**src/rtl/ppi_pkg.sv**
```systemverilog
// Shared types and constants for the 8255A-style port sequencer.
// Holds the sequencer/bus-phase enums, port offsets and the default mode-1 control word.
package ppi_pkg;

  typedef enum logic [1:0] {
    SQ_WAIT_CFG = 2'd0,
    SQ_ARB      = 2'd1,
    SQ_XFER     = 2'd2
  } seq_e;

  typedef enum logic [1:0] {
    PH_IDLE   = 2'd0,
    PH_SETUP  = 2'd1,
    PH_STROBE = 2'd2,
    PH_HOLD   = 2'd3
  } phase_e;

  typedef enum logic [1:0] {
    XK_CFG = 2'd0,
    XK_A   = 2'd1,
    XK_B   = 2'd2
  } xfer_e;

  localparam logic [9:0] OFS_A   = 10'd0;
  localparam logic [9:0] OFS_B   = 10'd1;
  localparam logic [9:0] OFS_CTL = 10'd3;

  localparam logic [7:0] CW_MODE1_DEFAULT = 8'hB4;

  localparam logic RR_A = 1'b0;
  localparam logic RR_B = 1'b1;

  function automatic int max3(input int a, input int b, input int c);
    int m;
    m = (a > b) ? a : b;
    return (m > c) ? m : c;
  endfunction

endpackage

```
**src/rtl/isa_io_cycle.sv**
```systemverilog
// One ISA I/O bus cycle: SETUP, STROBE and HOLD phases with registered bus pins.
// done_o flags the last HOLD cycle so the caller can re-arbitrate on the very next clock.
module isa_io_cycle
  import ppi_pkg::*;
#(
  parameter int SETUP_CYC  = 2,
  parameter int STROBE_CYC = 4,
  parameter int HOLD_CYC   = 1
) (
  input  logic       clk_i,
  input  logic       rst_i,
  input  logic       go_i,
  input  logic       rd_wr_i,
  input  logic [9:0] addr_i,
  input  logic [7:0] wdata_i,
  input  logic [7:0] sd_in_i,
  output logic       done_o,
  output logic [7:0] rdata_o,
  output logic [9:0] sa_o,
  output logic [7:0] sd_out_o,
  output logic       sd_oe_o,
  output logic       ior_n_o,
  output logic       iow_n_o
);

  localparam int CNT_W = $clog2(max3(SETUP_CYC, STROBE_CYC, HOLD_CYC)) + 1;
  localparam logic [CNT_W-1:0] CNT_ZERO = {CNT_W{1'b0}};
  localparam logic [CNT_W-1:0] CNT_ONE  = CNT_W'(1);

  phase_e           phase_q, phase_d;
  logic [CNT_W-1:0] cnt_q, cnt_d;
  logic             rd_q, rd_d;
  logic [9:0]       sa_q, sa_d;
  logic [7:0]       sd_o_q, sd_o_d;
  logic             sd_oe_q, sd_oe_d;
  logic             ior_q, ior_d;
  logic             iow_q, iow_d;
  logic [7:0]       rdata_q, rdata_d;

  always_ff @(posedge clk_i or posedge rst_i) begin
    if (rst_i) begin
      phase_q <= PH_IDLE;
      cnt_q   <= CNT_ZERO;
      rd_q    <= 1'b0;
      sa_q    <= 10'd0;
      sd_o_q  <= 8'd0;
      sd_oe_q <= 1'b0;
      ior_q   <= 1'b1;
      iow_q   <= 1'b1;
      rdata_q <= 8'd0;
    end else begin
      phase_q <= phase_d;
      cnt_q   <= cnt_d;
      rd_q    <= rd_d;
      sa_q    <= sa_d;
      sd_o_q  <= sd_o_d;
      sd_oe_q <= sd_oe_d;
      ior_q   <= ior_d;
      iow_q   <= iow_d;
      rdata_q <= rdata_d;
    end
  end

  // Strobes default high; they are driven low only for the cycles spent in STROBE.
  always_comb begin
    phase_d = phase_q;
    cnt_d   = cnt_q;
    rd_d    = rd_q;
    sa_d    = sa_q;
    sd_o_d  = sd_o_q;
    sd_oe_d = sd_oe_q;
    ior_d   = 1'b1;
    iow_d   = 1'b1;
    rdata_d = rdata_q;
    case (phase_q)
      PH_IDLE: begin
        if (go_i) begin
          phase_d = PH_SETUP;
          cnt_d   = CNT_W'(SETUP_CYC - 1);
          rd_d    = rd_wr_i;
          sa_d    = addr_i;
          if (!rd_wr_i) begin
            sd_o_d  = wdata_i;
            sd_oe_d = 1'b1;
          end else begin
            sd_oe_d = 1'b0;
          end
        end else begin
          phase_d = PH_IDLE;
        end
      end
      PH_SETUP: begin
        if (cnt_q == CNT_ZERO) begin
          phase_d = PH_STROBE;
          cnt_d   = CNT_W'(STROBE_CYC - 1);
          ior_d   = ~rd_q;
          iow_d   = rd_q;
        end else begin
          cnt_d = cnt_q - CNT_ONE;
        end
      end
      PH_STROBE: begin
        if (cnt_q == CNT_ZERO) begin
          phase_d = PH_HOLD;
          cnt_d   = CNT_W'(HOLD_CYC - 1);
          if (rd_q) begin
            rdata_d = sd_in_i;
          end else begin
            rdata_d = rdata_q;
          end
        end else begin
          cnt_d = cnt_q - CNT_ONE;
          ior_d = ~rd_q;
          iow_d = rd_q;
        end
      end
      PH_HOLD: begin
        if (cnt_q == CNT_ZERO) begin
          phase_d = PH_IDLE;
          sd_oe_d = 1'b0;
        end else begin
          cnt_d = cnt_q - CNT_ONE;
        end
      end
      default: begin
        phase_d = PH_IDLE;
        sd_oe_d = 1'b0;
      end
    endcase
  end

  assign done_o   = (phase_q == PH_HOLD) && (cnt_q == CNT_ZERO);
  assign rdata_o  = rdata_q;
  assign sa_o     = sa_q;
  assign sd_out_o = sd_o_q;
  assign sd_oe_o  = sd_oe_q;
  assign ior_n_o  = ior_q;
  assign iow_n_o  = iow_q;

endmodule

```
**src/rtl/ppi_xfer_sequencer.sv**
```systemverilog
// Host-side sequencer for an 8255A-style port block in mode 1 (A in, B out).
// Writes the control word on START, then services INTR_A reads and INTR_B writes round-robin.
module ppi_xfer_sequencer
  import ppi_pkg::*;
#(
  parameter logic [9:0] BASE       = 10'h2B0,
  parameter int         SETUP_CYC  = 2,
  parameter int         STROBE_CYC = 4,
  parameter int         HOLD_CYC   = 1
) (
  input  logic       CLK,
  input  logic       RST,
  input  logic       START,
  input  logic [7:0] CFG_WORD,
  output logic [9:0] SA,
  output logic [7:0] SD_O,
  input  logic [7:0] SD_I,
  output logic       SD_OE,
  output logic       IOR,
  output logic       IOW,
  output logic       AEN,
  input  logic       INTR_A,
  input  logic       INTR_B,
  output logic [7:0] RX_DATA,
  output logic       RX_VALID,
  input  logic       RX_READY,
  input  logic [7:0] TX_DATA,
  input  logic       TX_VALID,
  output logic       TX_READY,
  output logic       CFG_DONE,
  output logic       BUSY
);

  seq_e       state_q, state_d;
  xfer_e      kind_q, kind_d;
  logic       rr_q, rr_d;
  logic [1:0] sync_a_q, sync_b_q;
  logic       arm_a_q, arm_a_d, arm_b_q, arm_b_d;
  logic [7:0] rx_data_q, rx_data_d;
  logic       rx_valid_q, rx_valid_d;
  logic [7:0] tx_hold_q, tx_hold_d;
  logic       tx_empty_q, tx_empty_d;
  logic       cfg_done_q, cfg_done_d;
  logic       busy_q, busy_d;

  logic       go_s, rd_s, done_s, req_a_s, req_b_s;
  logic [9:0] addr_s;
  logic [7:0] wdata_s, rdata_s;

  assign req_a_s = sync_a_q[1] & arm_a_q & ~rx_valid_q;
  assign req_b_s = sync_b_q[1] & arm_b_q & ~tx_empty_q;

  always_ff @(posedge CLK or posedge RST) begin
    if (RST) begin
      state_q    <= SQ_WAIT_CFG;
      kind_q     <= XK_CFG;
      rr_q       <= RR_A;
      sync_a_q   <= 2'b00;
      sync_b_q   <= 2'b00;
      arm_a_q    <= 1'b0;
      arm_b_q    <= 1'b0;
      rx_data_q  <= 8'd0;
      rx_valid_q <= 1'b0;
      tx_hold_q  <= 8'd0;
      tx_empty_q <= 1'b1;
      cfg_done_q <= 1'b0;
      busy_q     <= 1'b0;
    end else begin
      state_q    <= state_d;
      kind_q     <= kind_d;
      rr_q       <= rr_d;
      sync_a_q   <= {sync_a_q[0], INTR_A};
      sync_b_q   <= {sync_b_q[0], INTR_B};
      arm_a_q    <= arm_a_d;
      arm_b_q    <= arm_b_d;
      rx_data_q  <= rx_data_d;
      rx_valid_q <= rx_valid_d;
      tx_hold_q  <= tx_hold_d;
      tx_empty_q <= tx_empty_d;
      cfg_done_q <= cfg_done_d;
      busy_q     <= busy_d;
    end
  end

  // A side is only re-armed after its INTR has been seen low, so a stale INTR cannot retrigger.
  always_comb begin
    state_d    = state_q;
    kind_d     = kind_q;
    rr_d       = rr_q;
    arm_a_d    = sync_a_q[1] ? arm_a_q : 1'b1;
    arm_b_d    = sync_b_q[1] ? arm_b_q : 1'b1;
    rx_data_d  = rx_data_q;
    rx_valid_d = (rx_valid_q && RX_READY) ? 1'b0 : rx_valid_q;
    tx_hold_d  = (TX_VALID && tx_empty_q) ? TX_DATA : tx_hold_q;
    tx_empty_d = (TX_VALID && tx_empty_q) ? 1'b0 : tx_empty_q;
    cfg_done_d = cfg_done_q;
    busy_d     = busy_q;
    go_s       = 1'b0;
    rd_s       = 1'b0;
    addr_s     = BASE + OFS_CTL;
    wdata_s    = CFG_WORD;
    case (state_q)
      SQ_WAIT_CFG: begin
        if (START) begin
          go_s    = 1'b1;
          kind_d  = XK_CFG;
          state_d = SQ_XFER;
          busy_d  = 1'b1;
        end else begin
          state_d = SQ_WAIT_CFG;
        end
      end
      SQ_ARB: begin
        if (START) begin
          go_s    = 1'b1;
          kind_d  = XK_CFG;
          state_d = SQ_XFER;
          busy_d  = 1'b1;
        end else if (req_a_s && (!req_b_s || rr_q == RR_A)) begin
          go_s    = 1'b1;
          rd_s    = 1'b1;
          addr_s  = BASE + OFS_A;
          kind_d  = XK_A;
          state_d = SQ_XFER;
          busy_d  = 1'b1;
          rr_d    = req_b_s ? RR_B : rr_q;
        end else if (req_b_s) begin
          go_s    = 1'b1;
          addr_s  = BASE + OFS_B;
          wdata_s = tx_hold_q;
          kind_d  = XK_B;
          state_d = SQ_XFER;
          busy_d  = 1'b1;
          rr_d    = req_a_s ? RR_A : rr_q;
        end else begin
          state_d = SQ_ARB;
        end
      end
      SQ_XFER: begin
        if (done_s) begin
          state_d = SQ_ARB;
          busy_d  = 1'b0;
          case (kind_q)
            XK_CFG: cfg_done_d = 1'b1;
            XK_A: begin
              rx_data_d  = rdata_s;
              rx_valid_d = 1'b1;
              arm_a_d    = 1'b0;
            end
            XK_B: begin
              tx_empty_d = 1'b1;
              arm_b_d    = 1'b0;
            end
            default: cfg_done_d = cfg_done_q;
          endcase
        end else begin
          state_d = SQ_XFER;
        end
      end
      default: begin
        state_d = SQ_WAIT_CFG;
        busy_d  = 1'b0;
      end
    endcase
  end

  isa_io_cycle #(
    .SETUP_CYC (SETUP_CYC),
    .STROBE_CYC(STROBE_CYC),
    .HOLD_CYC  (HOLD_CYC)
  ) u_cycle (
    .clk_i   (CLK),
    .rst_i   (RST),
    .go_i    (go_s),
    .rd_wr_i (rd_s),
    .addr_i  (addr_s),
    .wdata_i (wdata_s),
    .sd_in_i (SD_I),
    .done_o  (done_s),
    .rdata_o (rdata_s),
    .sa_o    (SA),
    .sd_out_o(SD_O),
    .sd_oe_o (SD_OE),
    .ior_n_o (IOR),
    .iow_n_o (IOW)
  );

  assign AEN      = 1'b0;
  assign RX_DATA  = rx_data_q;
  assign RX_VALID = rx_valid_q;
  assign TX_READY = tx_empty_q;
  assign CFG_DONE = cfg_done_q;
  assign BUSY     = busy_q;

endmodule
```
**config.mk**
```make
export PLATFORM = asap7
export DESIGN_NAME = ppi_xfer_sequencer
export DESIGN_NICKNAME = d
export VERILOG_FILES = /design/src/rtl/ppi_pkg.sv /design/src/rtl/isa_io_cycle.sv /design/src/rtl/ppi_xfer_sequencer.sv
export SDC_FILE = /design/constraint.sdc
export NUM_CORES = 1
export LEC_CHECK = 0
export BUFFER_PORTS_ARGS = -buffer_cell BUFx2_ASAP7_75t_R
export CAP_MARGIN = 30
export CELL_PAD_IN_SITES_DETAIL_PLACEMENT = 1
export CELL_PAD_IN_SITES_GLOBAL_PLACEMENT = 2
export CORE_ASPECT_RATIO = 1.25
export CORE_MARGIN = 2
export CORE_UTILIZATION = 34
export CORNER = TC
export CTS_BUF_LIST = BUFx16f_ASAP7_75t_R
export CTS_CLUSTER_SIZE = 20
export DETAILED_ROUTE_END_ITERATION = 8
export PLACE_DENSITY = 0.76
export SLEW_MARGIN = 20
export SYNTH_ARGS = -nofsm -noshare
export SYNTH_HDL_FRONTEND = slang
export SYNTH_HIERARCHICAL = 1
export SYNTH_MINIMUM_KEEP_SIZE = 0
export SYNTH_SLANG_ARGS = --single-unit
```
**constraint.sdc**
```tcl
# times in ps, capacitances in fF
create_clock -name CLK -period 310 [get_ports CLK]
set_clock_uncertainty 10 [all_clocks]
set_input_delay 15.5 -clock CLK [delete_from_list [all_inputs] [get_ports CLK]]
set_output_delay 15.5 -clock CLK [all_outputs]
set_load 0.5 [all_outputs]
```
==> reports/metrics.cfg, run 1 <==
[sta]
clock.fmax_mhz=3300
grt_setup_unrepaired=yes
final-max-slew-violation-count=0
worstMarginPinSlew_ps=134
period_needed_ps=303
timing.final.ws_setup_ps=7.26
setup-violations-final=0
final_hold_viol_count=0
worst_slew_margin_rel_pct=58.1
final_period_util_pct=97.7

[die]
core_area_sq_um=132
area_of_the_die_sq_um=247
floorplan.die.width_um=14.5
pin_count=65
placement_rows=47
chipHeight_um=17.1
initial_core_util_pct=35.4

[clocking]
cts_tree=done
clock_tree.root_cell=BUFx16f
clk_path_buf_depth=2
clock_sink_count=66
cts.repair.resized=0
cts-buffers-inserted=9
cts_htree_levels=3
clkSlewWorstSetupHoldPaths_ps=10
insertion_delay_ps=47

[critical_path]
critPathCaptureType=register
crit_path_start_kind=register
worstSetupPathType=register to register
critPathArrivalTime_ps=320
worstPathRequired_ps=327
critical_path_peak_fanout=18

[power]
switching_power_uw=376
ir_drop_mv=5.98
pwr_density_cell_nw_per_um2=19800
cell_internal_pwr_uw=884
p_comb_share_pct=39.5
clock_power_share_pct=24.7
totalPowerFinal_mw=1.26
pwr-share-seq_pct=35.8
p_leak_nw=46.6
netSwitchingFraction_pct=29.9

[layout]
drive_above_1_share_pct=42.8
final_util_pct=48.4
area_delta_synth_final_pct=36.9
fill_cells=929
fin_area_sq_um=63.7
final_net_count=549
antennaDiodeCount=0
stdcell_count=617

[grt]
grt_start_max_net_pins=22
first_global_vias=3376
first_pass_grt_wire_length_um=1600
track_usage_pct=4.97
grt-ovfl-total=0

[logic_synthesis]
synthArstFlopShare_pct=100
syn_avg_cell_area_sq_um=0.144
synth_cell_type_count=34
synth.yosys.seq_area_share_pct=53.8
netlist.area_leader.share_pct=53.8
syn_inst=322
synth_top_area_cell=DFFASRHQNx1
synthFlopType=DFFASRHQNx1
yosys_warnings=33
synth-seq-cells=66
post_synth_instance_area_sq_um=46.5
post_synth_most_frequent_cells=66 x DFFASRHQNx1, 66 x INVx1, 44 x OA21x2, 26 x AO21x1, 23 x NAND2x1
synth.area.top_cells=DFFASRHQNx1 54%, OA21x2 9.7%, INVx1 6.2%

[route]
drc_violation_count_after_routing=0
m3RoutedLength_um=480
via_per_inst=5.33
drtIter0Drc=101
drt_pass1_iterations=2
routedLengthm2_um=353
wl_per_cell_um=1.54
maxUsedRoutingLayer=M5
drt-total-wl_um=952
drt.antenna.violating_nets=0
count_of_vias_placed_by_the_detailed_router=3287
wl_m4_um=76

[placement]
detailedPlace.worstSlack_ps=1.54
finalWeightedCongestion=0.516
port_buffers=63
placement.cell_area_sq_um=57.1
dp_hpwl_um=755
dpl.cell_count=556

[job]
maxCapViolCount=0

[min_path]
hold_class=primary input to register

[outcome]
outcome=finished, final reports clean

worst max-delay path: stages, from the launching register on:
cell	delay (ps)
DFFASRHQNx1	62
NAND3x1	17
OR3x1	38
INVx1	17
INVx1	15
OR5x1	52
BUFx6f	29
NAND2x1	16
OA21x2	23
sequential cells by signal, summed over array words and instances (netlist names), 2 cells and up:
register / count
kind_q: 2
u_cycle/sd_out_o: 8
sync_b_q: 2
sync_a_q: 2
state_q: 2
RX_DATA: 8
u_cycle/rdata_o: 8
u_cycle/sa_o: 10
u_cycle/cnt_q: 3
tx_hold_q: 8
u_cycle/phase_q: 2
cell usage in the layout, fill, tap and decap left out, types with 2 or more instances in the layout:
cell,synthesis,routed
BUFx2,7,105
TIEHIx1,2,70
INVx1,66,69
DFFASRHQNx1,66,66
OA21x2,44,44
AO21x1,26,26
NAND2x1,23,23
BUFx3,2,21
AND3x1,16,16
OR2x2,12,12
BUFx16f,0,9
AO21x2,8,8
INVx2,3,6
OAI21x1,6,6
OR3x1,6,6
TIELOx1,1,5
AND2x2,4,4
INVx3,2,3
OR5x1,3,3
BUFx6f,5,3
OA211x2,3,3
NOR2x1,2,2
NAND2x2,2,2
cells by family (layout without fill, tap and decap cells):
kind of cell              count (synthesis)  in the layout  synth area share [%]
buffers and inverters                    87            216                  11.1
xor gates and xnor gates                  1              1                 0.376
DFF                                      66             66                  53.8
other                                     3             75                 0.282
and+or+nand+nor                          73             73                  14.5
AOI/OAI and AO/OA                        92             92                  20.0
final cells by class:
class / instances / area (sq um) / share of cell area, %
clock buffer: 9 / 2.89 / 4.53
clock inverter: 7 / 0.365 / 0.572
inverter: 71 / 3.22 / 5.06
multi-input combinational: 166 / 16.2 / 25.5
sequential: 66 / 25.0 / 39.3
tap: 94 / 2.74 / 4.31
tie: 75 / 3.28 / 5.15
timing repair buffer: 129 / 9.93 / 15.6
routing by layer:
metal | vias to the layer above | track usage, %
M7 | - | 0
M5 | 0 | 1.99
M6 | 0 | 0
M3 | 132 | 10.5
M2 | 1783 | 9.44
M4 | 37 | 2.26
M1 | 1335 | -
power groups by stage:
stage,logic [mW],registers (mW),clock network [mW]
after floorplan,0.378,0.455,0
after global placement,0.491,0.454,0
after detailed placement,0.496,0.457,0
after CTS,0.506,0.453,0.315
after global routing,0.534,0.458,0.322
final,0.498,0.451,0.311
worst paths after layout:
path	start	to	slack, ps	depth (start not counted)
setup / recovery	u_cycle/cnt_q[0]	RX_DATA[1]	7	8
hold / removal	SD_I[6]	u_cycle/rdata_o[6]	2	3
setup reg to reg	u_cycle/cnt_q[0]	RX_DATA[1]	7	8
hold reg to reg	sync_a_q[0]	sync_a_q[1]	37	1
max in group asynchronous	RST	u_cycle/rdata_o[3]	185	4
min in group asynchronous	RST	RX_DATA[5]	3	3
through the flow:
step,TNS [ps],hold slack [ps]
detailed placement,0,11.0
finish,0,2.16
global placement,0,10.9
global route,-19.0,2.04
floorplan,-31.5,-4.88
CTS,0,1.24
timing repair:
| item | CTS | global route |
|---|---|---|
| setup endpoints to repair | 8 | 16 |
| setup buffers | 1 | 2 |
| endpoints found under the hold margin | 45 | 0 |
| hold buffers | 42 | 0 |
| pin swaps | 1 | 1 |
(Power assumes the default switching activity.)
==> inputs of run 2 (changes only) <==
--- a/config.mk
+++ b/config.mk
@@ -10,7 +10,6 @@
 export CELL_PAD_IN_SITES_DETAIL_PLACEMENT = 1
 export CELL_PAD_IN_SITES_GLOBAL_PLACEMENT = 2
 export CORE_ASPECT_RATIO = 1.25
-export CORE_MARGIN = 2
 export CORE_UTILIZATION = 34
 export CORNER = TC
 export CTS_BUF_LIST = BUFx16f_ASAP7_75t_R
==> reports/metrics.cfg, run 2 (synthesized netlist as in run 1, its figures left out) <==
[outcome]
outcome=finished, final reports clean  ; unchanged

[clocking]
cts_tree=done  ; unchanged
cts_htree_levels=3  ; unchanged
clk_path_buf_depth=2  ; unchanged
clkSlewWorstSetupHoldPaths_ps=11  ; was 10 ps
clock_tree.root_cell=BUFx16f  ; unchanged
cts-buffers-inserted=9  ; unchanged
clock_sink_count=66  ; unchanged
insertion_delay_ps=47  ; about the same

[die]
placement_rows=48  ; was 47
area_of_the_die_sq_um=188  ; was 247 sq um
core_area_sq_um=135  ; was 132 sq um
floorplan.die.width_um=12.5  ; was 14.5 um
pin_count=65  ; unchanged
chipHeight_um=15.1  ; was 17.1 um
initial_core_util_pct=34.4  ; was 35.4%

[critical_path]
critPathLaunch=arm_a_q  ; was u_cycle/cnt_q[0]
critPathCaptureType=register  ; unchanged
worstSetupPathType=register to register  ; unchanged
crit_end=u_cycle/sd_out_o[3]  ; was RX_DATA[1]
crit_path_start_kind=register  ; unchanged
r2r_slack_ps=10  ; was 7 ps
critical_path_peak_fanout=8  ; was 18
worstPathRequired_ps=327  ; about the same
critPathArrivalTime_ps=317  ; was 320 ps
r2r-start=arm_a_q  ; was u_cycle/cnt_q[0]
reg2reg_to=u_cycle/sd_out_o[3]  ; was RX_DATA[1]
reg2regPathDepth=8  ; unchanged

[power]
ir_drop_mv=6.38  ; was 5.98 mV
p_leak_nw=47.4  ; was 46.6 nW
totalPowerFinal_mw=1.27  ; was 1.26 mW
pwr_density_cell_nw_per_um2=19800  ; about the same

[route]
count_of_vias_placed_by_the_detailed_router=3306  ; was 3287
drtIter0Drc=54  ; was 101
drt_pass1_iterations=4  ; was 2
drt.antenna.violating_nets=0  ; unchanged
wl_per_cell_um=1.49  ; was 1.54 um
via_per_inst=5.31  ; was 5.33
drc_violation_count_after_routing=0  ; unchanged
drt-total-wl_um=929  ; was 952 um

[layout]
antennaDiodeCount=0  ; unchanged
final_net_count=553  ; was 549
area_delta_synth_final_pct=37.9  ; was 36.9%
stdcell_count=623  ; was 617
largest_register_ffs=10  ; unchanged
most_common_cell_after_layout_fill_and_taps_aside=BUFx2  ; unchanged
fill_cells=940  ; was 929
register_area_sq_um=25.0  ; unchanged
fin_area_sq_um=64.2  ; was 63.7 sq um
layout.cells.most_common_list=106 x BUFx2, 70 x TIEHIx1, 66 x DFFASRHQNx1, 64 x INVx1, 44 x OA21x2  ; was 105 x BUFx2, 70 x TIEHIx1, 69 x INVx1, 66 x DFFASRHQNx1, 44 x OA21x2
drive_above_1_share_pct=44.2  ; was 42.8%
area_used_by_multi_input_combinational_logic_sq_um=16.2  ; unchanged

[placement]
dpl.cell_count=560  ; was 556
dp_hpwl_um=695  ; was 755 um
port_buffers=63  ; unchanged
finalWeightedCongestion=0.510  ; was 0.516
placement.cell_area_sq_um=57.3  ; was 57.1 sq um

[min_path]
hold_class=primary input to register  ; unchanged
worst_hold_path.num_cells=4  ; was 3
worstHoldStart=RX_READY  ; was SD_I[6]

[sta]
setup-violations-final=0  ; unchanged
final-max-slew-violation-count=0  ; unchanged
worst_slew_margin_rel_pct=57.5  ; was 58.1%
grt_setup_unrepaired=no  ; was yes
final_period_util_pct=96.8  ; was 97.7%
clock.fmax_mhz=3330  ; was 3300 MHz
worstMarginPinSlew_ps=136  ; was 134 ps
final_hold_viol_count=0  ; unchanged
period_needed_ps=300  ; was 303 ps

[grt]
first_pass_grt_wire_length_um=1560  ; was 1600 um
grt-ovfl-total=0  ; unchanged
first_global_vias=3399  ; was 3376
grt_start_max_net_pins=28  ; was 22
track_usage_pct=6.47  ; was 4.97%

[job]
maxCapViolCount=0  ; unchanged

## run 2: cell types whose count changed in the layout (fill, tap and decap cells not counted)
cell / previous run / this run
INVx3: 3 / 4
BUFx2: 105 / 106
BUFx3: 21 / 24
INVx2: 6 / 9
INVx1: 69 / 64
INVx4: 0 / 1
## run 2: repair_timing
item / CTS / global route
hold buffers: 43 / 0
hold endpoints to repair: 43 / 0
setup buffers: 0 / 3
setup endpoints to repair: 0 / 16
gates resized for setup: 0 / 4
## run 2: area by class of cell
cell class / instances / area share (%)
Multi-Input combinational cell: 166 / 25.3
Clock buffer: 9 / 4.50
Inverter: 71 / 5.07
Tap cell: 96 / 4.36
Sequential cell: 66 / 39.0
Clock inverter: 7 / 0.704
Timing Repair Buffer: 133 / 16.0
Tie cell: 75 / 5.11
## run 2: critical path: stages, from the launching register on
cell	delay (ps)
DFFASRHQNx1	61
BUFx3	26
OR5x1	51
OR2x2	32
INVx2	8
OR3x1	22
BUFx3	27
OR2x2	21
OA21x2	21
## run 2: per-layer routing
| metal | vias to the layer above | global-route usage [%] | wire length [um] |
|---|---|---|---|
| M1 | 1343 | - | - |
| M2 | 1793 | 12.8 | 343 |
| M3 | 128 | 13.7 | 483 |
| M4 | 42 | 2.45 | 67 |
| M5 | 0 | 2.56 | 35 |
| M6 | 0 | 0 | 0 |
| M7 | - | 0 | 0 |
## run 2: power by group
part	switching, mW	internal [mW]
registers	0.0509	0.401
logic	0.218	0.281
clock network	0.114	0.205
total	0.383	0.887
## run 2: worst min-delay path by stage
stage	to	slack [ps]
final	RX_VALID	2
after global placement	sync_a_q[0]	11
after global routing	u_cycle/rdata_o[5]	0.4
after CTS	RX_VALID	0.6
after detailed placement	sync_a_q[0]	11
after floorplan	sync_a_q[0]	-5
## run 2: per-stage QoR
step / hold slack, ps / TNS (ps) / utilization [%] / setup WS [ps]
3_5_place_dp: 11.0 / 0 / 42.4 / 7.32
2_1_floorplan: -4.88 / -31.5 / - / -3.94
3_3_place_gp: 10.9 / 0 / 42.4 / 9.64
6_report: 1.53 / 0 / 47.5 / 9.86
5_1_grt: 0.382 / 0 / 47.5 / 0.289
4_1_cts: 0.625 / 0 / 47.2 / 6.95
